`src/rtl/uart_rx_if.sv`:
```
// APB responder bus bundle for the UART receiver.
interface uart_rx_if #(
  parameter int ADDR_WIDTH = 32,
  parameter int DATA_WIDTH = 32
);
  logic [ADDR_WIDTH-1:0] paddr;
  logic [DATA_WIDTH-1:0] pdata;
  logic [DATA_WIDTH-1:0] prdata;
  logic                  psel;
  logic                  penable;
  logic                  pwrite;
  logic [3:0]            pstb;
  logic                  pready;
  logic                  perr;

  modport master (
    output paddr, pdata, psel, penable, pwrite, pstb,
    input  prdata, pready, perr
  );

  modport slave (
    input  paddr, pdata, psel, penable, pwrite, pstb,
    output prdata, pready, perr
  );
endinterface

```
`src/rtl/uart_rx.sv`:
```
// APB UART receiver: 8N1 deserialiser feeding an RX FIFO, with status/ctrl/div registers and a level irq.
module uart_rx #(
  parameter int ADDR_WIDTH  = 32,
  parameter int DATA_WIDTH  = 32,
  parameter int FIFO_DEPTH  = 16,
  parameter int DEFAULT_DIV = 868
) (
  input  logic     clk,
  input  logic     rts,
  uart_rx_if.slave apb,
  input  logic     rx,
  output logic     irq
);
  localparam int AW = $clog2(FIFO_DEPTH);

  typedef enum logic [1:0] {S_IDLE, S_START, S_DATA, S_STOP} state_e;

  state_e      state_q, state_d;
  logic [15:0] cnt_q, cnt_d;
  logic [2:0]  bidx_q, bidx_d;
  logic [7:0]  shreg_q, shreg_d;
  logic        rx_meta_q, rx_s_q;
  logic        en_q, irqen_q, ovr_q, fe_q, irq_q;
  logic [15:0] div_q;
  logic [7:0]  mem_q [FIFO_DEPTH];
  logic [AW:0] wptr_q, rptr_q, count;
  logic        empty, full, push_req, fe_set, push, pop, ovr_set;
  logic        access, wr_err, wr_ok;
  logic [1:0]  reg_sel;
  logic [31:0] rdata;
  logic        unused_bits;

  always_ff @(posedge clk) begin
    if (!rts) begin
      rx_meta_q <= 1'b1;
      rx_s_q    <= 1'b1;
    end else begin
      rx_meta_q <= rx;
      rx_s_q    <= rx_meta_q;
    end
  end

  assign access  = apb.psel & apb.penable;
  assign reg_sel = apb.paddr[3:2];
  assign wr_err  = apb.pwrite & ((reg_sel == 2'd0) | (apb.pstb != 4'hF));
  assign wr_ok   = access & apb.pwrite & ~wr_err;
  assign apb.pready = access;
  assign apb.perr   = access & wr_err;
  assign unused_bits = ^{apb.paddr[ADDR_WIDTH-1:4], apb.paddr[1:0], apb.pdata[DATA_WIDTH-1:16]};

  assign count = wptr_q - rptr_q;
  assign empty = (count == '0);
  assign full  = (count == (AW+1)'(FIFO_DEPTH));
  assign pop   = access & ~apb.pwrite & (reg_sel == 2'd0) & ~empty;
  // Pop is applied before push, so a full FIFO still accepts a byte when read in the same cycle.
  assign push    = push_req & (~full | pop);
  assign ovr_set = push_req & full & ~pop;

  always_ff @(posedge clk) begin
    if (push) mem_q[wptr_q[AW-1:0]] <= shreg_q;
  end

  always_ff @(posedge clk) begin
    if (!rts) begin
      wptr_q <= '0;
      rptr_q <= '0;
    end else begin
      if (push) wptr_q <= wptr_q + 1'b1;
      if (pop)  rptr_q <= rptr_q + 1'b1;
    end
  end

  always_comb begin
    rdata = '0;
    case (reg_sel)
      2'd0: rdata = empty ? 32'h8000_0000 : {24'b0, mem_q[rptr_q[AW-1:0]]};
      2'd1: rdata = {19'b0, 5'(count), 4'b0, fe_q, ovr_q, full, ~empty};
      2'd2: rdata = {30'b0, irqen_q, en_q};
      default: rdata = {16'b0, div_q};
    endcase
  end

  assign apb.prdata = (access & ~apb.pwrite) ? DATA_WIDTH'(rdata) : '0;

  // Sticky error bits: a hardware set in the same cycle as a clear-write wins.
  always_ff @(posedge clk) begin
    if (!rts) begin
      en_q    <= 1'b0;
      irqen_q <= 1'b0;
      div_q   <= 16'(DEFAULT_DIV);
      ovr_q   <= 1'b0;
      fe_q    <= 1'b0;
      irq_q   <= 1'b0;
    end else begin
      if (wr_ok && reg_sel == 2'd2) begin
        en_q    <= apb.pdata[0];
        irqen_q <= apb.pdata[1];
      end
      if (wr_ok && reg_sel == 2'd3)
        div_q <= (apb.pdata[15:0] < 16'd4) ? 16'd4 : apb.pdata[15:0];
      ovr_q <= ovr_set | (ovr_q & ~(wr_ok & (reg_sel == 2'd1) & apb.pdata[2]));
      fe_q  <= fe_set  | (fe_q  & ~(wr_ok & (reg_sel == 2'd1) & apb.pdata[3]));
      irq_q <= irqen_q & (~empty | ovr_q | fe_q);
    end
  end

  assign irq = irq_q;

  always_ff @(posedge clk) begin
    if (!rts) begin
      state_q <= S_IDLE;
      cnt_q   <= '0;
      bidx_q  <= '0;
      shreg_q <= '0;
    end else begin
      state_q <= state_d;
      cnt_q   <= cnt_d;
      bidx_q  <= bidx_d;
      shreg_q <= shreg_d;
    end
  end

  always_comb begin
    state_d  = state_q;
    cnt_d    = cnt_q;
    bidx_d   = bidx_q;
    shreg_d  = shreg_q;
    push_req = 1'b0;
    fe_set   = 1'b0;
    if (!en_q) begin
      state_d = S_IDLE;
    end else begin
      case (state_q)
        S_IDLE: begin
          if (!rx_s_q) begin
            cnt_d   = div_q >> 1;
            state_d = S_START;
          end
        end
        S_START: begin
          if (cnt_q == '0) begin
            if (!rx_s_q) begin
              cnt_d   = div_q - 16'd1;
              bidx_d  = '0;
              state_d = S_DATA;
            end else begin
              state_d = S_IDLE;
            end
          end else begin
            cnt_d = cnt_q - 16'd1;
          end
        end
        S_DATA: begin
          if (cnt_q == '0) begin
            shreg_d = {rx_s_q, shreg_q[7:1]};
            cnt_d   = div_q - 16'd1;
            if (bidx_q == 3'd7) state_d = S_STOP;
            else                bidx_d  = bidx_q + 3'd1;
          end else begin
            cnt_d = cnt_q - 16'd1;
          end
        end
        S_STOP: begin
          if (cnt_q == '0) begin
            if (rx_s_q) push_req = 1'b1;
            else        fe_set   = 1'b1;
            state_d = S_IDLE;
          end else begin
            cnt_d = cnt_q - 16'd1;
          end
        end
        default: state_d = S_IDLE;
      endcase
    end
  end
endmodule

```
`src/flat_wrapper.sv`:
```
// flat-port wrapper written by rule: the top's interface ports become plain ports
module uart_rx_flat 
#(
  parameter int ADDR_WIDTH  = 32,
  parameter int DATA_WIDTH  = 32,
  parameter int FIFO_DEPTH  = 16,
  parameter int DEFAULT_DIV = 868
)
  (clk, rts, rx, irq, apb_paddr, apb_pdata, apb_psel, apb_penable, apb_pwrite, apb_pstb, apb_prdata, apb_pready, apb_perr);
  uart_rx_if #(.ADDR_WIDTH(ADDR_WIDTH), .DATA_WIDTH(DATA_WIDTH)) apb_i ();
  input  logic clk;
  input  logic rts;
  input  logic rx;
  output logic irq;
  input wire logic [$bits(apb_i.paddr)-1:0] apb_paddr;
  input wire logic [$bits(apb_i.pdata)-1:0] apb_pdata;
  input wire logic [$bits(apb_i.psel)-1:0] apb_psel;
  input wire logic [$bits(apb_i.penable)-1:0] apb_penable;
  input wire logic [$bits(apb_i.pwrite)-1:0] apb_pwrite;
  input wire logic [$bits(apb_i.pstb)-1:0] apb_pstb;
  output wire logic [$bits(apb_i.prdata)-1:0] apb_prdata;
  output wire logic [$bits(apb_i.pready)-1:0] apb_pready;
  output wire logic [$bits(apb_i.perr)-1:0] apb_perr;
  assign apb_i.paddr = apb_paddr;
  assign apb_i.pdata = apb_pdata;
  assign apb_i.psel = apb_psel;
  assign apb_i.penable = apb_penable;
  assign apb_i.pwrite = apb_pwrite;
  assign apb_i.pstb = apb_pstb;
  assign apb_prdata = apb_i.prdata;
  assign apb_pready = apb_i.pready;
  assign apb_perr = apb_i.perr;
  uart_rx #(.ADDR_WIDTH(ADDR_WIDTH), .DATA_WIDTH(DATA_WIDTH), .FIFO_DEPTH(FIFO_DEPTH), .DEFAULT_DIV(DEFAULT_DIV)) u_core (.clk(clk), .rts(rts), .apb(apb_i), .rx(rx), .irq(irq));
endmodule
```
`config.mk`:
```
export PLATFORM = asap7
export DESIGN_NAME = uart_rx_flat
export DESIGN_NICKNAME = d
export VERILOG_FILES = /design/src/rtl/uart_rx_if.sv /design/src/rtl/uart_rx.sv /design/src/flat_wrapper.sv
export SDC_FILE = /design/constraint.sdc
export NUM_CORES = 1
export LEC_CHECK = 0
export BUFFER_PORTS_ARGS = -buffer_cell BUFx2_ASAP7_75t_R
export CORE_ASPECT_RATIO = 1.75
export CORE_MARGIN = 1.5
export CORE_UTILIZATION = 39
export CORNER = BC
export DETAILED_ROUTE_END_ITERATION = 8
export PLACE_DENSITY = 0.55
export SLEW_MARGIN = 30
export SYNTH_ARGS = -nofsm -noshare
export SYNTH_HDL_FRONTEND = slang
export SYNTH_SLANG_ARGS = --single-unit
export TNS_END_PERCENT = 1
```
`constraint.sdc`:
```
# times in ps, capacitances in fF
create_clock -name clk -period 740 [get_ports clk]
set_input_delay 148 -clock clk [delete_from_list [all_inputs] [get_ports clk]]
set_output_delay 148 -clock clk [all_outputs]
set_load 1 [all_outputs]
```
==> reports/metrics.yaml, run 1 <==
drt_pass1_iterations: 3
clk_pin_slew_ps: 15
synth-seq-cells: 194
diodes: 0
cts_hold_buf: 0
syn_area_per_cell_um2: 0.124
hold_viol: 0
drc: 0
syn_to_final_growth_pct: 4.93
fin_crit_sh_pct: 73.6
start_util_pct: 39.4
period_minus_slack_ps: 544
postRouteAntennaNets: 0
grtUsageTotal_pct: 7.95
dp_hpwl_um: 2560
cts_tree: "built"
worst_slack_ps: 196
avgRoutedWirePerCell_um: 2.47
yosys_warnings: 1
grt_max_degree: 85
start_kind: "register"
clk_path_buf_depth: 2
cp-end-kind: "output pin"
hp-start: "u_core.rx_meta_q$_SDFF_PN1_"
place_ws_ps: 270
cts_setup_buffers: 0
finalHoldWorstSlack_ps: 30.8
relSlewSlack_pct: 32.5
synth-seq-area-share_pct: 35.7
fmax_mhz: 1840
crit_fanout: 84
rsz0062_at_grt: "false"
vias: 10762
worstMarginPinSlew_ps: 216
cpMaxStageDelayCell: "DFFHQNx2"
drive_gt1_share_pct: 33.4
synthCells: 1279
fp.dieH_um: 29.7
numCtsBuffers: 17
crit_arrival_ps: 396
path_class: "register to output pin"
drt_iter0_markers: 223
power_density_nw_per_um2: 5410
gp_congestion: 0.553
die_w_um: 18.2
p_leak_uw: 0.117
grt_pass1_wl_um: 5370
fin_skew_ps: 11.0
status: "finished, final reports clean"
r2r_setup_slack_ps: 382
critPathRequiredTime_ps: 592
grt-ovfl-total: 0
totalWireLength_um: 3590
regToRegStartpoint: "u_core.rptr_q[0]$_SDFFE_PN0P_"
clock-sinks: 194
vdd_drop_max_mv: 2.16
synthArstFlopShare_pct: 0
post-route-util_pct: 41.4
ioPinCount: 109
cts_root_buf: "BUFx8"
crit_chain: "BUFx6f > OA211x2 > OR3x1 > AND3x1 > OA21x2 > AO21x1 > BUFx2"
vias_per_cell: 7.40
synth_area_um2: 158
fin_tns_setup_ps: 0
dieArea_um2: 541
slew_viol_final: 0
cts_max_level: 4
fin_nets: 1321
hold_path_class: "register to register"
insertion_delay_ps: 66
first_global_vias: 9683
cpPeakStageDelay_ps: 72
core-area_um2: 402
finalSetupViolCount: 0
num_rows: 98
portBuffers: 47
netlist-cell-type-count: 46
drv_cap: 0
synth_ff_type: "DFFHQNx1"
post_cts_resized: 0
[cell families after synthesis]
group | after synthesis | share of synthesized area, %
XOR/XNOR | 26 | 2.63
buffers and inverters | 237 | 10.3
AO/OA/AOI/OAI | 355 | 24.5
adder cells (fa/ha/maj) | 4 | 0.377
other | 1 | 0.0276
AND/OR/NAND/NOR | 462 | 26.5
flip-flops | 194 | 35.7
[synth_stat cells (all sizes together), types with 24 or more instances]
cell type  count  share of area, %
AO21          54               3.0
XNOR2         24               2.4
OA21         147               9.5
AND3          51               2.8
NAND2        245                14
NOR2          25               1.4
OA211        104               7.7
BUF          115               6.9
OR3           56               3.1
AND2          30               1.7
DFFHQN       194                36
INV          122               3.4
[sequential cells by signal (all words and copies together), names as in the netlist, 2 cells and up, named ones only]
register / cells
u_core.bidx_q: 3
u_core.cnt_q: 16
u_core.div_q: 16
u_core.mem_q: 128
u_core.rptr_q: 5
u_core.shreg_q: 8
u_core.state_q: 2
u_core.wptr_q: 5
[worst max-delay path: cells and delay by family, from the launching register on]
| kind | cells | cell delay [ps] |
|---|---|---|
| AOI/OAI and AO/OA | 3 | 93 |
| and+or+nand+nor | 2 | 35 |
| buffers and inverters | 2 | 53 |
| DFF | 1 | 72 |
[stage by stage]
step | instance area, µm² | cells | power (µW)
6_report | 166 | 1455 | 899
5_1_grt | 166 | 1455 | 915
4_1_cts | 166 | 1455 | 904
3_5_place_dp | 157 | 1423 | 422
3_3_place_gp | 157 | 1423 | 422
2_1_floorplan | 159 | 1293 | 419
[layer usage]
metal	up-vias	routed length (µm)	global-route usage [%]
M7	-	0	0
M6	0	0	0
M5	0	53	1.60
M4	38	179	1.72
M3	360	2020	18.5
M2	6118	1340	16.2
M1	4246	-	-
[layout make-up]
cell class,count,area [µm²]
clock buffer,25,7.71
clock inverter,7,0.977
fill,2065,235
inverter,122,5.37
multi-input combinational,847,85.5
sequential,194,56.6
tap,196,5.72
tie,15,0.656
timing repair buffer,49,3.66
[layout by cell type, fill, tap and decap left out, types with 4 or more instances in the layout]
cell type	count
BUFx16f	16
INVx1	121
AND4x1	16
XNOR2x2	24
OR2x2	8
OR3x1	55
AOI21x1	7
AO32x1	7
AND3x1	51
AO221x1	4
OR4x1	16
NAND2x1	245
OAI21x1	14
OA211x2	104
AND2x2	30
TIELOx1	15
OA22x2	4
AO21x1	54
DFFHQNx1	193
BUFx24	4
BUFx2	48
OA21x2	147
AND5x1	6
NOR2x1	24
[power by group]
part           total, µW  internal, µW  switching, µW
clock network        490           310            179
logic               13.5          4.94           8.51
registers            396           396          0.342
total                899           711            188
[worst paths after layout]
kind                                   endpoint  cells after the start
hold / removal         u_core.rx_s_q$_SDFF_PN1_                      1
hold reg to reg        u_core.rx_s_q$_SDFF_PN1_                      1
setup / recovery                  apb_prdata[4]                      7
setup reg to reg  u_core.mem_q[15][5]$_DFFE_PP_                     10
Power figures use the tool's default switching activity.
==> inputs of run 2 (changes only) <==
--- a/config.mk
+++ b/config.mk
@@ -5,6 +5,7 @@
 export SDC_FILE = /design/constraint.sdc
 export NUM_CORES = 1
 export LEC_CHECK = 0
+export ABC_AREA = 1
 export BUFFER_PORTS_ARGS = -buffer_cell BUFx2_ASAP7_75t_R
 export CORE_ASPECT_RATIO = 1.75
 export CORE_MARGIN = 1.5
==> constraint.sdc (replaced) <==
# times in ps, capacitances in fF
create_clock -name clk -period 558 [get_ports clk]
set_input_delay 111.6 -clock clk [delete_from_list [all_inputs] [get_ports clk]]
set_output_delay 111.6 -clock clk [all_outputs]
set_load 1 [all_outputs]
==> run 2 against run 1 <==
Wire length rose by 25%. Critical path depth rose by 4. Final area rose by 21%. Sequential share of layout area fell by 5.9 points. Synthesized cell count rose by 19%. Power rose by 25%. Flip-flop and latch count did not move. Synthesized area rose by 22%. Largest power group unchanged. Clock skew fell by 3.7 ps. Sequential power rose by 33%. Die area rose by 19%. Global-route usage rose by 0.67 points.
==> reports/metrics.yaml, run 2 <==
drc: 0  # unchanged
grtUsageTotal_pct: 8.62  # +0.67 points
fin_nets: 1573  # +19%
yosysMostFrequentCell: "AO21x1"
die_w_um: 19.8  # +8.6%
cpMaxStageDelayCell: "DFFHQNx1"
relSlewSlack_pct: 29.9  # -2.6 points
worstMarginPinSlew_ps: 224  # +8.34 ps
portBuffers: 47  # unchanged
cpPeakStageDelay_ps: 56  # -16 ps
dp_hpwl_um: 3170  # +24%
synth-seq-cells: 194  # unchanged
yosysTopAreaCell: "DFFHQNx1"
vias_per_cell: 7.13  # -3.6%
avgRoutedWirePerCell_um: 2.60  # +5.3%
synthArstFlopShare_pct: 0  # unchanged
crit_fanout: 8  # -90%
multiInputGateArea_um2: 116  # +35%
cp-end-kind: "output pin"
cts_hold_buf: 0  # unchanged
critPathRequiredTime_ps: 446  # -146 ps
fmax_mhz: 1990
ys_top_cells_by_area: "DFFHQNx1, AO21x1, NAND3x1, OAI21x1, NAND2x2"
synth-seq-area-share_pct: 29.3  # -6.4 points
dpl.cell_count: 1695  # +19%
path_class: "register to output pin"
seq_area_um2: 56.6  # about the same
drt_iter0_markers: 118  # -47%
cp_top_family: "simple AND/OR/NAND/NOR gates"
rsz0062_at_grt: "false"
grt-ovfl-total: 0  # unchanged
postRouteAntennaNets: 0  # unchanged
start_util_pct: 39.4  # -0.078 points
p_leak_uw: 0.130  # +11%
numCtsBuffers: 17  # unchanged
status: "finished, final reports clean"
cts_root_buf: "BUFx8"
cts_setup_buffers: 0  # unchanged
cp_num_buf_inv: 3  # +1
final_cells: 1727  # +19%
vias: 12309  # +14%
fp.dieH_um: 32.4  # +9.3%
num_rows: 108  # +10%
synthTopCellsByCount: "AO21x1, INVx1, DFFHQNx1"
drive_gt1_share_pct: 21.5  # -12 points
dieArea_um2: 642  # +19%
yosys_warnings: 1  # unchanged
wl_m2_um: 1570  # +18%
diodes: 0  # unchanged
totalWireLength_um: 4490  # +25%
netlist-cell-type-count: 42  # -8.7%
gp_congestion: 0.565  # +2.2%
hold_viol: 0  # unchanged
final_cell_mix: "AO21x1, INVx1, DFFHQNx1"
cts_tree: "built"
wl_m4_um: 216  # +21%
drt_pass1_iterations: 4  # +1
crit_chain: "INVx3 > NOR2x2 > FAx1 > XOR2x2 > NAND2x1 > AOI21x1 > NAND2x1 > NAND2x1 > INVx1 > AO21x1 > BUFx2"
insertion_delay_ps: 63  # -3 ps
grt_max_degree: 65  # -24%
drv_cap: 0  # unchanged
wl_m3_um: 2620  # +29%
cts_max_level: 4  # unchanged
ioPinCount: 109  # unchanged
synth.top_cell.area_share_pct: 29.3  # -6.4 points
syn_area_per_cell_um2: 0.127  # +2.4%
clock-sinks: 194  # unchanged
power_density_nw_per_um2: 5590  # +3.4%
crit_arrival_ps: 391  # -6 ps
syn_to_final_growth_pct: 4.33
vdd_drop_max_mv: 3.10  # +43%
finalSetupViolCount: 0  # unchanged
fin_tns_setup_ps: 0  # unchanged
synth_ff_type: "DFFHQNx1"
start_kind: "register"
period_minus_slack_ps: 502
total_power_uw: 1130  # +25%
placed_cell_area_um2: 193  # +23%
synth_area_um2: 193  # +22%
synthCells: 1520  # +19%
slew_viol_final: 0  # unchanged
hold_path_class: "register to register"
stdcell_area_um2: 201  # +21%
fin_crit_sh_pct: 90.0
first_global_vias: 11708  # +21%
cpMostUsedCell: "NAND2x1"
post_cts_resized: 0  # unchanged
clk_pin_slew_ps: 11  # -3 ps
final_common_cell: "AO21x1"
fin_skew_ps: 7.30  # -3.72 ps
largest_reg_flops: 128  # unchanged
clk_path_buf_depth: 2  # unchanged
grt_pass1_wl_um: 6760  # +26%
fill_cells: 2452  # +19%
core-area_um2: 490  # +22%
-- run 2: worst register-to-register path, delay by kind of cell (launching register included) --
family	cells	stage delay [ps]
xor gates and xnor gates	1	40
adders and majority gates	1	40
AOI/OAI and AO/OA	2	25
DFF	1	56
buffers and inverters	2	32
and+or+nand+nor	5	195
-- run 2: logic make-up (layout without fill, tap and decap cells) --
logic type,count (synthesis),count (layout),share of synthesized area [%]
AOI/OAI and AO/OA,496,496,26.4
and+or+nand+nor,476,476,30.9
buffers and inverters,322,299,10.7
DFF,194,194,29.3
xor gates and xnor gates,30,30,2.50
adders and majority gates,1,1,0.106
other,1,15,0.0227
-- run 2: where the power goes --
| group | switching [µW] | total, µW | leakage [µW] | internal, µW |
|---|---|---|---|---|
| Combinational | 12.7 | 20.4 | 0.0919 | 7.69 |
| Sequential | 0.538 | 525 | 0.0311 | 525 |
| Clock | 242 | 579 | 0.00712 | 337 |
| Total | 255 | 1130 | 0.130 | 870 |
-- run 2: metrics by stage --
step	setup slack [ps]	hold WS, ps	util, %
after detailed placement	119	31.2	39.4
final	55.9	27.3	41.1
after global routing	37.6	29.6	41.1
after global placement	119	31.2	39.3
after CTS	49.3	26.4	41.1
after floorplan	183	30.4	-
-- run 2: cell type report --
class                           count  area share, %
Multi-Input combinational cell   1003           57.4
Sequential cell                   194           28.1
Inverter                          207           4.58
Clock buffer                       22           3.15
Tap cell                          216           3.13
Timing Repair Buffer               60           2.33
Clock inverter                     10          0.913
Tie cell                           15          0.326
-- run 2: layer usage --
metal  part of all wire, %  GRT usage, %
M5                     1.7          1.88
M6                       0             0
M7                       0             0
M4                     4.8          1.46
M3                      58          20.9
M2                      35          16.7
-- run 2: final timing paths --
check / startpoint / endpoint / slack (ps) / cells after the start
max: u_core.wptr_q[0]$_SDFFE_PN0P_ / apb_prdata[6] / 56 / 11
min: u_core.rx_meta_q$_SDFF_PN1_ / u_core.rx_s_q$_SDFF_PN1_ / 27 / 1
max reg2reg: u_core.wptr_q[0]$_SDFFE_PN0P_ / u_core.mem_q[7][2]$_DFFE_PP_ / 164 / 11
min reg2reg: u_core.rx_meta_q$_SDFF_PN1_ / u_core.rx_s_q$_SDFF_PN1_ / 27 / 1
==> inputs of run 3 (changes only) <==
--- a/config.mk
+++ b/config.mk
@@ -8,7 +8,7 @@
 export ABC_AREA = 1
 export BUFFER_PORTS_ARGS = -buffer_cell BUFx2_ASAP7_75t_R
 export CORE_ASPECT_RATIO = 1.75
-export CORE_MARGIN = 1.5
+export CORE_MARGIN = 1
 export CORE_UTILIZATION = 39
 export CORNER = BC
 export DETAILED_ROUTE_END_ITERATION = 8
==> constraint.sdc (replaced) <==
# times in ps, capacitances in fF
create_clock -name clk -period 580 [get_ports clk]
set_input_delay 116 -clock clk [delete_from_list [all_inputs] [get_ports clk]]
set_output_delay 116 -clock clk [all_outputs]
set_load 1 [all_outputs]
==> run 3 against run 2 <==
Sequential share of layout area is essentially flat. Core utilization grew 0.082 points. Combinational power shrank 2%. Critical path depth is the same. Non-clock buffer count grew 2. Worst setup slack gained 17 ps. Die area shrank 8.0%. Power shrank 3.1%. Via count is essentially flat. Largest cell class unchanged.
==> reports/metrics.yaml, run 3 (same netlist as run 2, synthesis figures left out) <==
ioPinCount: 109  # unchanged
seq_power_share_pct: 46.4  # -0.3 points
final_common_cell: "AO21x1"
p_leak_uw: 0.131  # +0.37%
final_cell_mix: "AO21x1, INVx1, DFFHQNx1"
grt-ovfl-total: 0  # unchanged
wl_m3_um: 2570  # -1.7%
numCtsBuffers: 17  # unchanged
fin_tns_setup_ps: 0  # unchanged
cts_setup_buffers: 0  # unchanged
slew_viol_final: 0  # unchanged
crit_chain: "INVx3 > NOR2x2 > FAx1 > XOR2x2 > NAND2x1 > AOI21x1 > NAND2x1 > NAND2x1 > INVx1 > AO21x1 > BUFx2"
p_int_uw: 853  # -1.9%
fin_crit_sh_pct: 87.4
vdd_drop_max_mv: 2.76  # -11%
post-route-util_pct: 41.2  # +0.082 points
core-area_um2: 488  # -0.32%
cp_num_buf_inv: 3  # unchanged
finalHoldWorstSlack_ps: 31.0  # +3.71 ps
status: "finished, final reports clean"
worstMarginPinSlew_ps: 211  # -13.1 ps
crit_arrival_ps: 391  # about the same
drc: 0  # unchanged
wl_m4_um: 255  # +18%
fmax_mhz: 1970
top_layer_used: "M5"
hold_path_class: "register to register"
hold_viol: 0  # unchanged
clock-sinks: 194  # unchanged
power_frac_clock_pct: 51.8  # +0.3 points
insertion_delay_ps: 63  # about the same
final_cells: 1729  # +0.12%
critPathRequiredTime_ps: 464  # +18 ps
vias_per_cell: 7.12  # -0.15%
rsz0062_at_grt: "false"
combPwrFrac_pct: 1.8  # about the same
syn_to_final_growth_pct: 4.20
fin_nets: 1575  # +0.13%
avgRoutedWirePerCell_um: 2.54  # -2.2%
cpMostUsedCell: "NAND2x1"
post_cts_resized: 0  # unchanged
totalWireLength_um: 4390  # -2.1%
dpl.cell_count: 1697  # +0.12%
drt_pass1_iterations: 4  # unchanged
cpMaxStageDelayCell: "DFFHQNx1"
cpPeakStageDelay_ps: 57  # about the same
fin_skew_ps: 6.09  # -1.21 ps
portBuffers: 47  # unchanged
swShare_pct: 21.8  # -0.94 points
diodes: 0  # unchanged
vias: 12305  # -0.032%
relSlewSlack_pct: 34.0  # +4.1 points
dp_hpwl_um: 3130  # -1.4%
start_util_pct: 39.5  # +0.13 points
clk_path_buf_depth: 2  # unchanged
clk_pin_slew_ps: 12  # about the same
grt_pass1_wl_um: 6640  # -1.7%
cts_max_level: 4  # unchanged
period_minus_slack_ps: 507
grt_max_degree: 65  # unchanged
crit_fanout: 8  # unchanged
gp_congestion: 0.573  # +1.3%
drt_iter0_markers: 179  # +52%
num_rows: 108  # unchanged
dieArea_um2: 591  # -8.0%
finalSetupViolCount: 0  # unchanged
drive_gt1_share_pct: 21.6  # +0.10 points
worst_slack_ps: 72.8  # +16.9 ps
largest_reg_flops: 128  # unchanged
wl_m2_um: 1480  # -6.2%
cts_root_buf: "BUFx8"
fp.dieH_um: 31.4  # -3.1%
power.switching_uw: 237  # -7.1%
cts_hold_buf: 0  # unchanged
drv_cap: 0  # unchanged
cp-end-kind: "output pin"
power_density_nw_per_um2: 5430  # -3.0%
start_kind: "register"
postRouteAntennaNets: 0  # unchanged
grtUsageTotal_pct: 9.21  # +0.59 points
first_global_vias: 11705  # -0.026%
cts_tree: "built"
path_class: "register to output pin"
place_ws_ps: 137  # +17.4 ps
cp_top_family: "simple AND/OR/NAND/NOR gates"
die_w_um: 18.8  # -5.0%
[run 3: cell types whose count changed in the layout (fill, tap and decap cells not counted), sizes merged]
cell     delta
BUF         +4
CKINVDC     -3
INV         +1
[run 3: layout make-up]
type	instances	area, µm²
multi-input cells	1003	116
repair buffers	62	4.91
clock inverters	8	0.933
well taps	216	6.30
inverters	207	9.21
tie cells	15	0.656
fillers	2478	287
flip-flops and latches	194	56.6
clock buffers	24	6.75
[run 3: path summary, 6_finish.rpt]
path	from	end	cells past startpoint	slack (ps)
worst max-delay path	u_core.wptr_q[0]$_SDFFE_PN0P_	apb_prdata[4]	11	73
worst min-delay path	u_core.rx_meta_q$_SDFF_PN1_	u_core.rx_s_q$_SDFF_PN1_	1	31
worst max register to register	u_core.wptr_q[0]$_SDFFE_PN0P_	u_core.mem_q[13][1]$_DFFE_PP_	11	204
worst min register to register	u_core.rx_meta_q$_SDFF_PN1_	u_core.rx_s_q$_SDFF_PN1_	1	31
[run 3: layer usage]
| metal | global-route usage, % | vias up |
|---|---|---|
| M6 | 0 | 0 |
| M5 | 2.11 | 0 |
| M4 | 1.64 | 46 |
| M3 | 22.1 | 439 |
| M7 | 0 | - |
| M2 | 18.0 | 6937 |
| M1 | - | 4883 |
[run 3: through the flow]
step / cell area (µm²) / power, µW
finish: 201 / 1090
CTS: 201 / 1100
detailed placement: 193 / 541
floorplan: 193 / 536
global route: 201 / 1110
global placement: 193 / 542
[run 3: power by group through the flow]
| stage | sequential, µW | clock [µW] | combinational, µW |
|---|---|---|---|
| final | 506 | 565 | 19.9 |
| after global routing | 505 | 585 | 21.0 |
| after CTS | 506 | 571 | 19.8 |
| after detailed placement | 522 | 0 | 19.8 |
| after global placement | 522 | 0 | 19.9 |
| after floorplan | 521 | 0 | 14.8 |
